$ cat config.mk
export PLATFORM = asap7
export DESIGN_NAME = branch_resolve
export DESIGN_NICKNAME = d
export VERILOG_FILES = /design/src/rtl/branch_resolve.sv
export SDC_FILE = /design/constraint.sdc
export NUM_CORES = 1
export LEC_CHECK = 0
export BUFFER_PORTS_ARGS = -buffer_cell BUFx4_ASAP7_75t_R
export CELL_PAD_IN_SITES_DETAIL_PLACEMENT = 0
export CELL_PAD_IN_SITES_GLOBAL_PLACEMENT = 1
export CORE_ASPECT_RATIO = 1.75
export CORE_UTILIZATION = 30
export CORNER = TC
export DETAILED_ROUTE_END_ITERATION = 16
export PLACE_DENSITY = 0.67
export SYNTH_ARGS = -nofsm -noshare
export SYNTH_HDL_FRONTEND = slang
export SYNTH_SLANG_ARGS = --single-unit
$ cat constraint.sdc
# times in ps, capacitances in fF
create_clock -name clk -period 570 [get_ports clk]
set_input_delay 114 -clock clk [delete_from_list [all_inputs] [get_ports clk]]
set_output_delay 114 -clock clk [all_outputs]
set_load 10 [all_outputs]
$ cat src/rtl/branch_resolve.sv
// branch_resolve: EX-stage branch/jump resolution for a static
// predict-not-taken pipeline. Decides taken/not-taken, issues a one-cycle
// fetch redirect, holds flush for FLUSH_CYCLES cycles to squash wrong-path
// instructions, flags illegal branch encodings and keeps event counters.
module branch_resolve #(
  parameter int FLUSH_CYCLES = 2  // legal range 1..3
) (
  input  logic        clk,
  input  logic        rst_n,
  input  logic        br_valid,
  input  logic        is_jump,
  input  logic [2:0]  funct3,
  input  logic        br_eq,
  input  logic        br_gt,
  input  logic [31:0] target,
  input  logic        stall,
  output logic        br_sel,
  output logic        redirect,
  output logic [31:0] redirect_pc,
  output logic        flush,
  output logic        illegal_br,
  output logic [31:0] branch_cnt,
  output logic [31:0] taken_cnt
);

  typedef enum logic {
    IDLE  = 1'b0,
    FLUSH = 1'b1
  } state_t;

  // Flush counter reloads with FLUSH_CYCLES-1 and counts down to 0, so the
  // FLUSH state lasts exactly FLUSH_CYCLES cycles.
  localparam logic [1:0] CNT_INIT = 2'(FLUSH_CYCLES - 1);

  state_t     state, state_nxt;
  logic [1:0] cnt, cnt_nxt;

  logic eval;          // branch/jump is resolved this cycle
  logic illegal_type;  // funct3 010/011 on a conditional branch
  logic cond_taken;    // condition outcome for the conditional types
  logic legal_eval;
  logic taken_eval;

  // Comparator mode is a pure decode of the branch type (1 = unsigned).
  assign br_sel = funct3[1];

  // Flush is asserted for the whole time the FSM sits in FLUSH.
  assign flush = (state == FLUSH);

  // Evaluation qualification: only in IDLE, with a valid, non-stalled branch.
  assign eval         = (state == IDLE) && br_valid && !stall;
  assign illegal_type = !is_jump && (funct3[2:1] == 2'b01);
  assign legal_eval   = eval && !illegal_type;
  assign taken_eval   = legal_eval && (is_jump || cond_taken);

  // Decode the branch condition from the comparator flags.
  always_comb begin
    // NOTE: every always_comb output gets a default first so no path can
    // leave it unassigned and infer a latch.
    cond_taken = 1'b0;
    case (funct3)
      3'b000:         cond_taken = br_eq;              // BEQ
      3'b001:         cond_taken = !br_eq;             // BNE
      3'b100, 3'b110: cond_taken = !br_eq && !br_gt;   // BLT / BLTU
      3'b101, 3'b111: cond_taken = br_eq || br_gt;     // BGE / BGEU
      default:        cond_taken = 1'b0;               // 010/011 illegal
    endcase
  end

  // FSM state and flush counter register.
  always_ff @(posedge clk or negedge rst_n) begin
    if (!rst_n) begin
      state <= IDLE;
      cnt   <= 2'd0;
    end else begin
      // NOTE: sequential state uses non-blocking assignments so every
      // register samples pre-edge values regardless of statement order.
      state <= state_nxt;
      cnt   <= cnt_nxt;
    end
  end

  // FSM next-state: a taken evaluation enters FLUSH; FLUSH ignores
  // br_valid and stall and counts down back to IDLE.
  always_comb begin
    state_nxt = state;
    cnt_nxt   = cnt;
    case (state)
      IDLE: begin
        if (taken_eval) begin
          state_nxt = FLUSH;
          cnt_nxt   = CNT_INIT;
        end
      end
      FLUSH: begin
        if (cnt == 2'd0) begin
          state_nxt = IDLE;
        end else begin
          cnt_nxt = cnt - 2'd1;
        end
      end
      default: begin
        state_nxt = IDLE;
        cnt_nxt   = 2'd0;
      end
    endcase
  end

  // Registered one-cycle pulses and the redirect target (held otherwise).
  always_ff @(posedge clk or negedge rst_n) begin
    if (!rst_n) begin
      redirect    <= 1'b0;
      illegal_br  <= 1'b0;
      redirect_pc <= 32'd0;
    end else begin
      redirect   <= taken_eval;
      illegal_br <= eval && illegal_type;
      if (taken_eval) begin
        redirect_pc <= target & ~32'd1;
      end
    end
  end

  // Event counters; both wrap naturally at 2^32.
  always_ff @(posedge clk or negedge rst_n) begin
    if (!rst_n) begin
      branch_cnt <= 32'd0;
      taken_cnt  <= 32'd0;
    end else begin
      if (legal_eval) begin
        branch_cnt <= branch_cnt + 32'd1;
      end
      if (taken_eval) begin
        taken_cnt <= taken_cnt + 32'd1;
      end
    end
  end

endmodule

==> impl_metrics.ini, run 1 <==
[cts]
path_clk_slew_ps = 28
cts_setup_buffers = 0
cts_buffers = 9
cts_hold_buf = 0
clk_latency_ps = 70
htree_num_levels = 3
cts_sinks = 100
ctsResizeCount = 0
tritoncts = done
clockRootBuffer = BUFx4
clk_path_buf_depth = 2

[worst_hold_path]
hold_path.class = in -> async

[worst_setup_path]
crit_arrival_ps = 409
reg2reg_from = taken_cnt[6]$_DFFE_PN0P_
crit_required_ps = 621
end_kind = flip-flop
start_kind = flip-flop
reg2reg_depth = 5
cp-startpoint = taken_cnt[6]$_DFFE_PN0P_
crit_path_max_fanout = 10
path_class = reg -> reg

[routing]
drc = 0
routedWlPerCell_microns = 1.915
vias = 4909
ant_nets = 0
drt-initial-drc-count = 78
firstDrtPassIters = 3
wirelength_microns = 1635
viasPerCell = 5.748

[power_and_ir_drop]
power_density_nw_per_um2 = 6605
p_total_w = 0.0006233
leakagePower_nw = 73.68
p_sw_w = 0.0002747
swShare = 0.4407
power.share.sequential = 0.348
p_comb_frac = 0.462
pwr-share-clk = 0.189
intPower_w = 0.0003485
ir_drop_v = 0.001690

[global_routing]
grt_start_max_net_pins = 76
grt_usage = 0.06779
grt_pass1_vias = 4794
overflow = 0
grt_first_pass_wirelength_microns = 2537

[outcome]
status = completed

[sta]
fin_setup_tns_ps = 0
maxSlewHeadroom = 0.2852
drv_slew = 0
hold_viol = 0
fin_skew_ps = 5.647
grt_setup_unrepaired = false
fin_crit_sh = 0.6269
setup_viol = 0
worst_pin_slew_ps = 228.7
fin_crit_ps = 357.3
fmax_ghz = 2.798

[floorplan]
start_util = 0.3066
io_pins = 142
die_height_microns = 22.32
die_x_microns = 13.61
rows = 74
die_area_sq_um = 303.8
core_sq_um = 230.9

[finish]
antennaDiodeCount = 0
nNetsFinal = 743
final_layout_size_suffix_gt1_frac = 0.3612
fillCellCount = 1173
syn2layout_area_growth_pct = 33.33

[synthesis]
yosysTopAreaCell = DFFASRHQNx1
synth_top_area_frac = 0.5355
ys_seq_area_frac = 0.5355
ys_warn_count = 1
syn_area_sq_um = 70.79
yosysUniqueCellTypes = 25
ys_ff_latch = 100
avgSynthCellArea_sq_um = 0.1526
synth.area.top_cells = DFFASRHQNx1, XNOR2x2, INVx1
postSynthCellCount = 464

[place]
port_buffers = 139
gp_congestion = 0.5522
post-dp-hpwl_microns = 1255

[run]
cap_violations = 0
[power by group through the flow]
stage	Clock (W)	Combinational (W)	Sequential, W
2_1_floorplan	0	0.000212	0.000219
3_3_place_gp	0	0.000289	0.000222
3_5_place_dp	0	0.000290	0.000222
4_1_cts	0.000122	0.000291	0.000217
5_1_grt	0.000129	0.000298	0.000219
6_report	0.000118	0.000288	0.000217
[cells in the final DEF (no fill, tap or decap), drive strengths merged]
cell       Yosys  routed
OR5           18      18
BUF           16     154
OA211          1       1
TIELO          1       1
AND2          39      39
AND4           2       2
AO21          34      34
OR3           41      41
OAI21          8       8
NOR2           8       8
INV          103     108
TIEHI          1     100
AO211          1       1
AND3           2       2
OR4           23      23
XNOR2         57      57
NAND2          3       3
OR2            3       3
XOR2           1       1
AOI21          1       1
AND5           1       1
DFFASRHQN    100     100
[cells by family after synthesis]
logic type / after synthesis / synth area share
simple gates: 140 / 0.1862
flops: 100 / 0.5355
compound gates: 45 / 0.06179
xor+xnor: 58 / 0.1331
buf+inv: 119 / 0.08218
other cells: 2 / 0.001236
[worst paths after layout]
kind / endpoint / slack [ps]
max: taken_cnt[28]$_DFFE_PN0P_ / 213
min: branch_cnt[29]$_DFFE_PN0P_ / 64
max reg2reg: taken_cnt[28]$_DFFE_PN0P_ / 213
min reg2reg: branch_cnt[31]$_DFFE_PN0P_ / 64
max in group asynchronous: branch_cnt[31]$_DFFE_PN0P_ / 370
min in group clk: branch_cnt[31]$_DFFE_PN0P_ / 64
[through the flow]
step	worst slack (ps)	hold WS [ps]	area (sq um)	util	cells
6_report	212.7	63.60	94.38	0.4088	854
5_1_grt	201.5	58.15	94.38	0.4088	854
4_1_cts	209.8	61.41	94.38	0.4088	854
3_5_place_dp	171.2	66.05	92.67	0.4014	838
3_3_place_gp	172.9	65.87	92.67	0.4014	838
2_1_floorplan	231.6	67.80	75.12	-	563
[sequential cells by signal, indices dropped and copies added, names as in the netlist]
name	flops
illegal_br	1
redirect	1
cnt	2
branch_cnt	32
redirect_pc	31
flush	1
taken_cnt	32
[layout make-up]
class / count / area (sq um) / area share
clock buffers: 11 / 1.298 / 0.01375
clock inverters: 5 / 0.4082 / 0.004326
inverters: 103 / 4.505 / 0.04774
multi-input cells: 243 / 26.99 / 0.2860
flip-flops and latches: 100 / 37.91 / 0.4017
well taps: 148 / 4.316 / 0.04573
tie cells: 101 / 4.418 / 0.04681
repair buffers: 143 / 14.54 / 0.1540
[routing by layer]
| metal | global-route usage | routed length (microns) | up-vias |
|---|---|---|---|
| M6 | 0 | 0 | 0 |
| M3 | 0.1403 | 850 | 264 |
| M4 | 0.02462 | 130 | 107 |
| M5 | 0.04168 | 123 | 2 |
| M2 | 0.1262 | 530 | 2705 |
| M7 | 0 | 0 | - |
| M1 | - | - | 1831 |
[cells in the mapped netlist, drive strengths merged]
cell and instances:
INV 103, DFFASRHQN 100, XNOR2 57, OR3 41, AND2 39, AO21 34
OR4 23, OR5 18, BUF 16, NOR2 8, OAI21 8, NAND2 3
OR2 3, AND3 2, AND4 2, AND5 1, AO211 1, AOI21 1
OA211 1, TIEHI 1, TIELO 1, XOR2 1
[critical path, stage by stage (launching register included)]
cell	delay, ps
DFFASRHQNx1	83
OR5x1	52
OR5x1	78
OR3x1	53
OR5x1	56
XNOR2x1	14
Note: power is estimated with default switching activity, not from simulation.
==> run 2, diff against run 1 <==
==> constraint.sdc (replaced) <==
# times in ps, capacitances in fF
create_clock -name clk -period 360 [get_ports clk]
set_input_delay 72 -clock clk [delete_from_list [all_inputs] [get_ports clk]]
set_output_delay 72 -clock clk [all_outputs]
set_load 10 [all_outputs]
==> run 2 against run 1 <==
Net effect: first-iteration DRC count shrank 1.3%; sequential power grew 58%; clock power grew 54%; design area grew 1.3%; flip-flop and latch count is the same; hold slack lost 47 ps; combinational power grew 60%; total power grew 58%; fmax grew 8.2%; global-route usage is essentially flat; setup slack lost 180 ps; critical endpoint is now branch_cnt[23]$_DFFE_PN0P_; largest cell class unchanged; largest power group unchanged.
==> impl_metrics.ini, run 2 (same netlist as run 1, synthesis figures left out) <==
[outcome]
status = completed

[routing]
drc = 0
vias = 4931
ant_nets = 0
firstDrtPassIters = 3
viasPerCell = 5.694
wirelength_microns = 1641
routedWlPerCell_microns = 1.895
drt-initial-drc-count = 77

[finish]
syn2layout_area_growth_pct = 35.08
final_common_cell = BUFx4
nNetsFinal = 755
layout_common_cells = BUFx4, INVx1, DFFASRHQNx1, TIEHIx1, XNOR2x2
antennaDiodeCount = 0
layoutNonFillerInstCount = 866
final_layout_size_suffix_gt1_frac = 0.3719
largestRegisters = branch_cnt (32), taken_cnt (32), redirect_pc (31)
utilization = 0.4141

[sta]
grt_setup_unrepaired = false
hold_viol = 0
drv_slew = 0
fin_skew_ps = 4.549
fin_crit_ps = 330.3
setup_viol = 0
fmax_ghz = 3.028
maxSlewHeadroom = 0.5411
worst_pin_slew_ps = 146.9
fin_crit_sh = 0.9174
fin_setup_tns_ps = 0

[cts]
tritoncts = done
clk_path_buf_depth = 2
clockRootBuffer = BUFx4
cts_sinks = 100
ctsResizeCount = 0
clk_latency_ps = 67
htree_num_levels = 3
cts_buffers = 9
cts_hold_buf = 0
path_clk_slew_ps = 29
cts_setup_buffers = 0

[floorplan]
io_pins = 142
die_x_microns = 13.61
start_util = 0.3066
rows = 74
die_area_sq_um = 303.8
die_height_microns = 22.32
core_sq_um = 230.9

[place]
gp_congestion = 0.5341
port_buffers = 139
numPlacedInstances = 850
post-dp-hpwl_microns = 1276

[power_and_ir_drop]
leakagePower_nw = 76.28
ir_drop_v = 0.002680
power_density_nw_per_um2 = 10300

[global_routing]
grt_start_max_net_pins = 51
grt_usage = 0.06768
grt_first_pass_wirelength_microns = 2551
grt_pass1_vias = 4869
overflow = 0

[worst_hold_path]
hold_path.class = in -> async

[worst_setup_path]
r2r_end = branch_cnt[23]$_DFFE_PN0P_
cp.depth = 5
crit_path_max_incr_delay_ps = 69
endpoint = branch_cnt[23]$_DFFE_PN0P_
crit_required_ps = 409
crit_path_max_fanout = 9
path_cells = OR5x2 > OR3x1 > OR4x1 > OR5x1 > XNOR2x1
cp-startpoint = branch_cnt[13]$_DFFE_PN0P_
crit_path_top_delay_cell = DFFASRHQNx1
path_class = reg -> reg
start_kind = flip-flop
ff2ff_setup_slack_ps = 30
crit_buf_inv = 0
crit_arrival_ps = 379
end_kind = flip-flop
reg2reg_from = branch_cnt[13]$_DFFE_PN0P_
reg2reg_depth = 5
crit_family = simple AND/OR/NAND/NOR gates

[run]
cap_violations = 0
==> run 2: cell count changes in the layout (fill, tap and decap cells not counted), sizes merged <==
cell	previous run	this run
BUF	154	168
INV	108	106
==> run 2: final cells by class <==
cell class / instances / area [sq um]
Clock buffer: 13 / 1.414
Timing Repair Buffer: 155 / 15.82
Sequential cell: 100 / 37.91
Inverter: 103 / 4.505
Fill cell: 1191 / 135.3
Clock inverter: 3 / 0.2479
Tap cell: 148 / 4.316
Tie cell: 101 / 4.418
Multi-Input combinational cell: 243 / 26.99
==> run 2: worst min path at each step <==
| stage | end | startpoint |
|---|---|---|
| 3_5_place_dp | branch_cnt[31]$_DFFE_PN0P_ | branch_cnt[31]$_DFFE_PN0P_ |
| 3_3_place_gp | branch_cnt[31]$_DFFE_PN0P_ | branch_cnt[31]$_DFFE_PN0P_ |
| 6_report | branch_cnt[31]$_DFFE_PN0P_ | rst_n |
| 4_1_cts | branch_cnt[31]$_DFFE_PN0P_ | rst_n |
| 2_1_floorplan | branch_cnt[0]$_DFFE_PN0P_ | rst_n |
| 5_1_grt | branch_cnt[31]$_DFFE_PN0P_ | rst_n |
==> run 2: worst register-to-register path, stage by stage, from the launching register on <==
cell,delay [ps]
DFFASRHQNx1,69
OR5x2,61
OR3x1,38
OR4x1,67
OR5x1,63
XNOR2x1,15
==> run 2: stage by stage <==
stage	instance area, sq um	setup slack [ps]	power, W	hold WS, ps
floorplan	75.12	32.40	0.0006816	50.84
global placement	93.95	33.65	0.0008117	66.02
detailed placement	93.95	28.79	0.0008154	65.79
CTS	95.62	27.98	0.0009969	20.99
global route	95.62	21.14	0.001020	15.53
finish	95.62	29.75	0.0009853	16.26
==> run 2: routing by layer <==
layer | vias up | wire length, microns | track usage | part of all wire
M7 | - | 0 | 0 | 0
M6 | 0 | 0 | 0 | 0
M5 | 2 | 115 | 0.03665 | 0.070
M4 | 108 | 126 | 0.02140 | 0.077
M3 | 265 | 852 | 0.1433 | 0.52
M2 | 2697 | 546 | 0.1295 | 0.33
M1 | 1859 | - | - | -
==> run 2: power breakdown <==
group	switching, W	internal (W)	leakage [nW]
Combinational	0.000288	0.000172	58.4
Sequential	0.0000342	0.000309	16.0
Clock	0.000109	0.0000730	1.97
Total	0.000430	0.000555	76.3
==> run 3, diff against run 2 <==
--- a/config.mk
+++ b/config.mk
@@ -11,6 +11,7 @@
 export CORE_ASPECT_RATIO = 1.75
 export CORE_UTILIZATION = 30
 export CORNER = TC
+export CTS_BUF_LIST = BUFx2_ASAP7_75t_R
 export DETAILED_ROUTE_END_ITERATION = 16
 export PLACE_DENSITY = 0.67
 export SYNTH_ARGS = -nofsm -noshare
==> run 3 against run 2 <==
Net effect: utilization down 0.21 points; via count shrank 0.16%; clock power is 20% lower; cell count unchanged; routed wire length decreased by 0.12%; first-iteration DRC count grew 29%; fmax decreased by 1.5%; critical path type unchanged; non-clock buffer count unchanged; total power decreased by 3.8%; design area is 0.52% lower; global-route usage is essentially flat.
==> impl_metrics.ini, run 3 (same netlist as run 1, synthesis figures left out) <==
[finish]
syn2layout_area_growth_pct = 34.38
antennaDiodeCount = 0
nNetsFinal = 755
layout_common_cells = BUFx4, INVx1, DFFASRHQNx1, TIEHIx1, XNOR2x2
largestRegisters = branch_cnt (32), taken_cnt (32), redirect_pc (31)
design_area_sq_um = 95.12
final_layout_size_suffix_gt1_frac = 0.3719
final_common_cell = BUFx4

[routing]
wirelength_microns = 1639
viasPerCell = 5.685
drt-initial-drc-count = 99
routedWlPerCell_microns = 1.893
ant_nets = 0
drc = 0
vias = 4923
firstDrtPassIters = 3

[sta]
setup_viol = 0
fin_setup_tns_ps = 0
fin_crit_ps = 335.3
fin_skew_ps = 7.340
finalHoldWorstSlack_ps = 6.916
hold_viol = 0
grt_setup_unrepaired = false
setup_slack_ps = 24.70
drv_slew = 0
worst_pin_slew_ps = 144.6
fin_crit_sh = 0.9314
maxSlewHeadroom = 0.5481
fmax_ghz = 2.982

[worst_setup_path]
crit_family = simple AND/OR/NAND/NOR gates
crit_path_max_fanout = 9
start_kind = flip-flop
path_class = reg -> reg
crit_buf_inv = 0
crit_arrival_ps = 389
crit_required_ps = 414
crit_path_top_delay_cell = DFFASRHQNx1
path_cells = OR5x2 > OR3x1 > OR4x1 > OR5x1 > XNOR2x1
reg2reg_from = branch_cnt[13]$_DFFE_PN0P_
cp-startpoint = branch_cnt[13]$_DFFE_PN0P_
end_kind = flip-flop
crit_path_max_incr_delay_ps = 74

[worst_hold_path]
hold_path.class = in -> async

[floorplan]
rows = 74
core_sq_um = 230.9
die_x_microns = 13.61
die_height_microns = 22.32
start_util = 0.3066
io_pins = 142
die_area_sq_um = 303.8

[power_and_ir_drop]
leakagePower_nw = 75.44
power.share.sequential = 0.361
intPower_w = 0.0005163
ir_drop_v = 0.002339
p_comb_frac = 0.485
power_density_nw_per_um2 = 9964
pwr-share-clk = 0.154
swShare = 0.4552
p_sw_w = 0.0004314

[outcome]
status = completed

[global_routing]
grt_first_pass_wirelength_microns = 2550
grt_start_max_net_pins = 51
grt_usage = 0.06798
grt_pass1_vias = 4873
overflow = 0

[cts]
cts_sinks = 100
clk_latency_ps = 73
cts_hold_buf = 0
clk_path_buf_depth = 2
clockRootBuffer = BUFx2
htree_num_levels = 3
path_clk_slew_ps = 47
cts_setup_buffers = 0
ctsResizeCount = 0
tritoncts = done
cts_buffers = 9

[place]
gp_congestion = 0.5341
post-place-ws_ps = 28.79
post-dp-hpwl_microns = 1276
placed_area_sq_um = 93.95
port_buffers = 139

[run]
cap_violations = 0
## run 3: area by class of cell
class                   count  area (sq um)
flip-flops and latches    100         37.91
tie cells                 101         4.418
clock buffers              11        0.8019
clock inverters             5        0.3645
well taps                 148         4.316
multi-input cells         243         26.99
repair buffers            155         15.82
fillers                  1196         135.8
inverters                 103         4.505
## run 3: layer usage
layer  up-vias  routed length, microns  global-route usage
M4         106                     124             0.02100
M7           -                       0                   0
M3         263                     848              0.1427
M6           0                       0                   0
M5           2                     119             0.03863
M1        1859                       -                   -
M2        2693                     546              0.1304
## run 3: path summary, 6_finish.rpt
kind	end	slack, ps	cells past startpoint
worst max-delay path	branch_cnt[23]$_DFFE_PN0P_	25	5
worst max register to register	branch_cnt[23]$_DFFE_PN0P_	25	5
worst min-delay path	branch_cnt[31]$_DFFE_PN0P_	7	1
max in group asynchronous	redirect_pc[5]$_DFFE_PN0P_	243	2
min in group clk	redirect_pc[13]$_DFFE_PN0P_	18	2
worst min register to register	flush$_DFF_PN0_	61	2
## run 3: power groups by stage
stage | clock network, W | logic (W) | registers (W)
floorplan | 0 | 0.000335 | 0.000347
global placement | 0 | 0.000461 | 0.000351
detailed placement | 0 | 0.000463 | 0.000352
CTS | 0.000152 | 0.000464 | 0.000343
global route | 0.000162 | 0.000476 | 0.000346
finish | 0.000146 | 0.000460 | 0.000342
## run 3: stage by stage
step / cells / total power (W) / util
CTS: 866 / 0.0009592 / 0.4120
finish: 866 / 0.0009478 / 0.4120
floorplan: 563 / 0.0006816 / -
global placement: 850 / 0.0008117 / 0.4069
detailed placement: 850 / 0.0008154 / 0.4069
global route: 866 / 0.0009844 / 0.4120
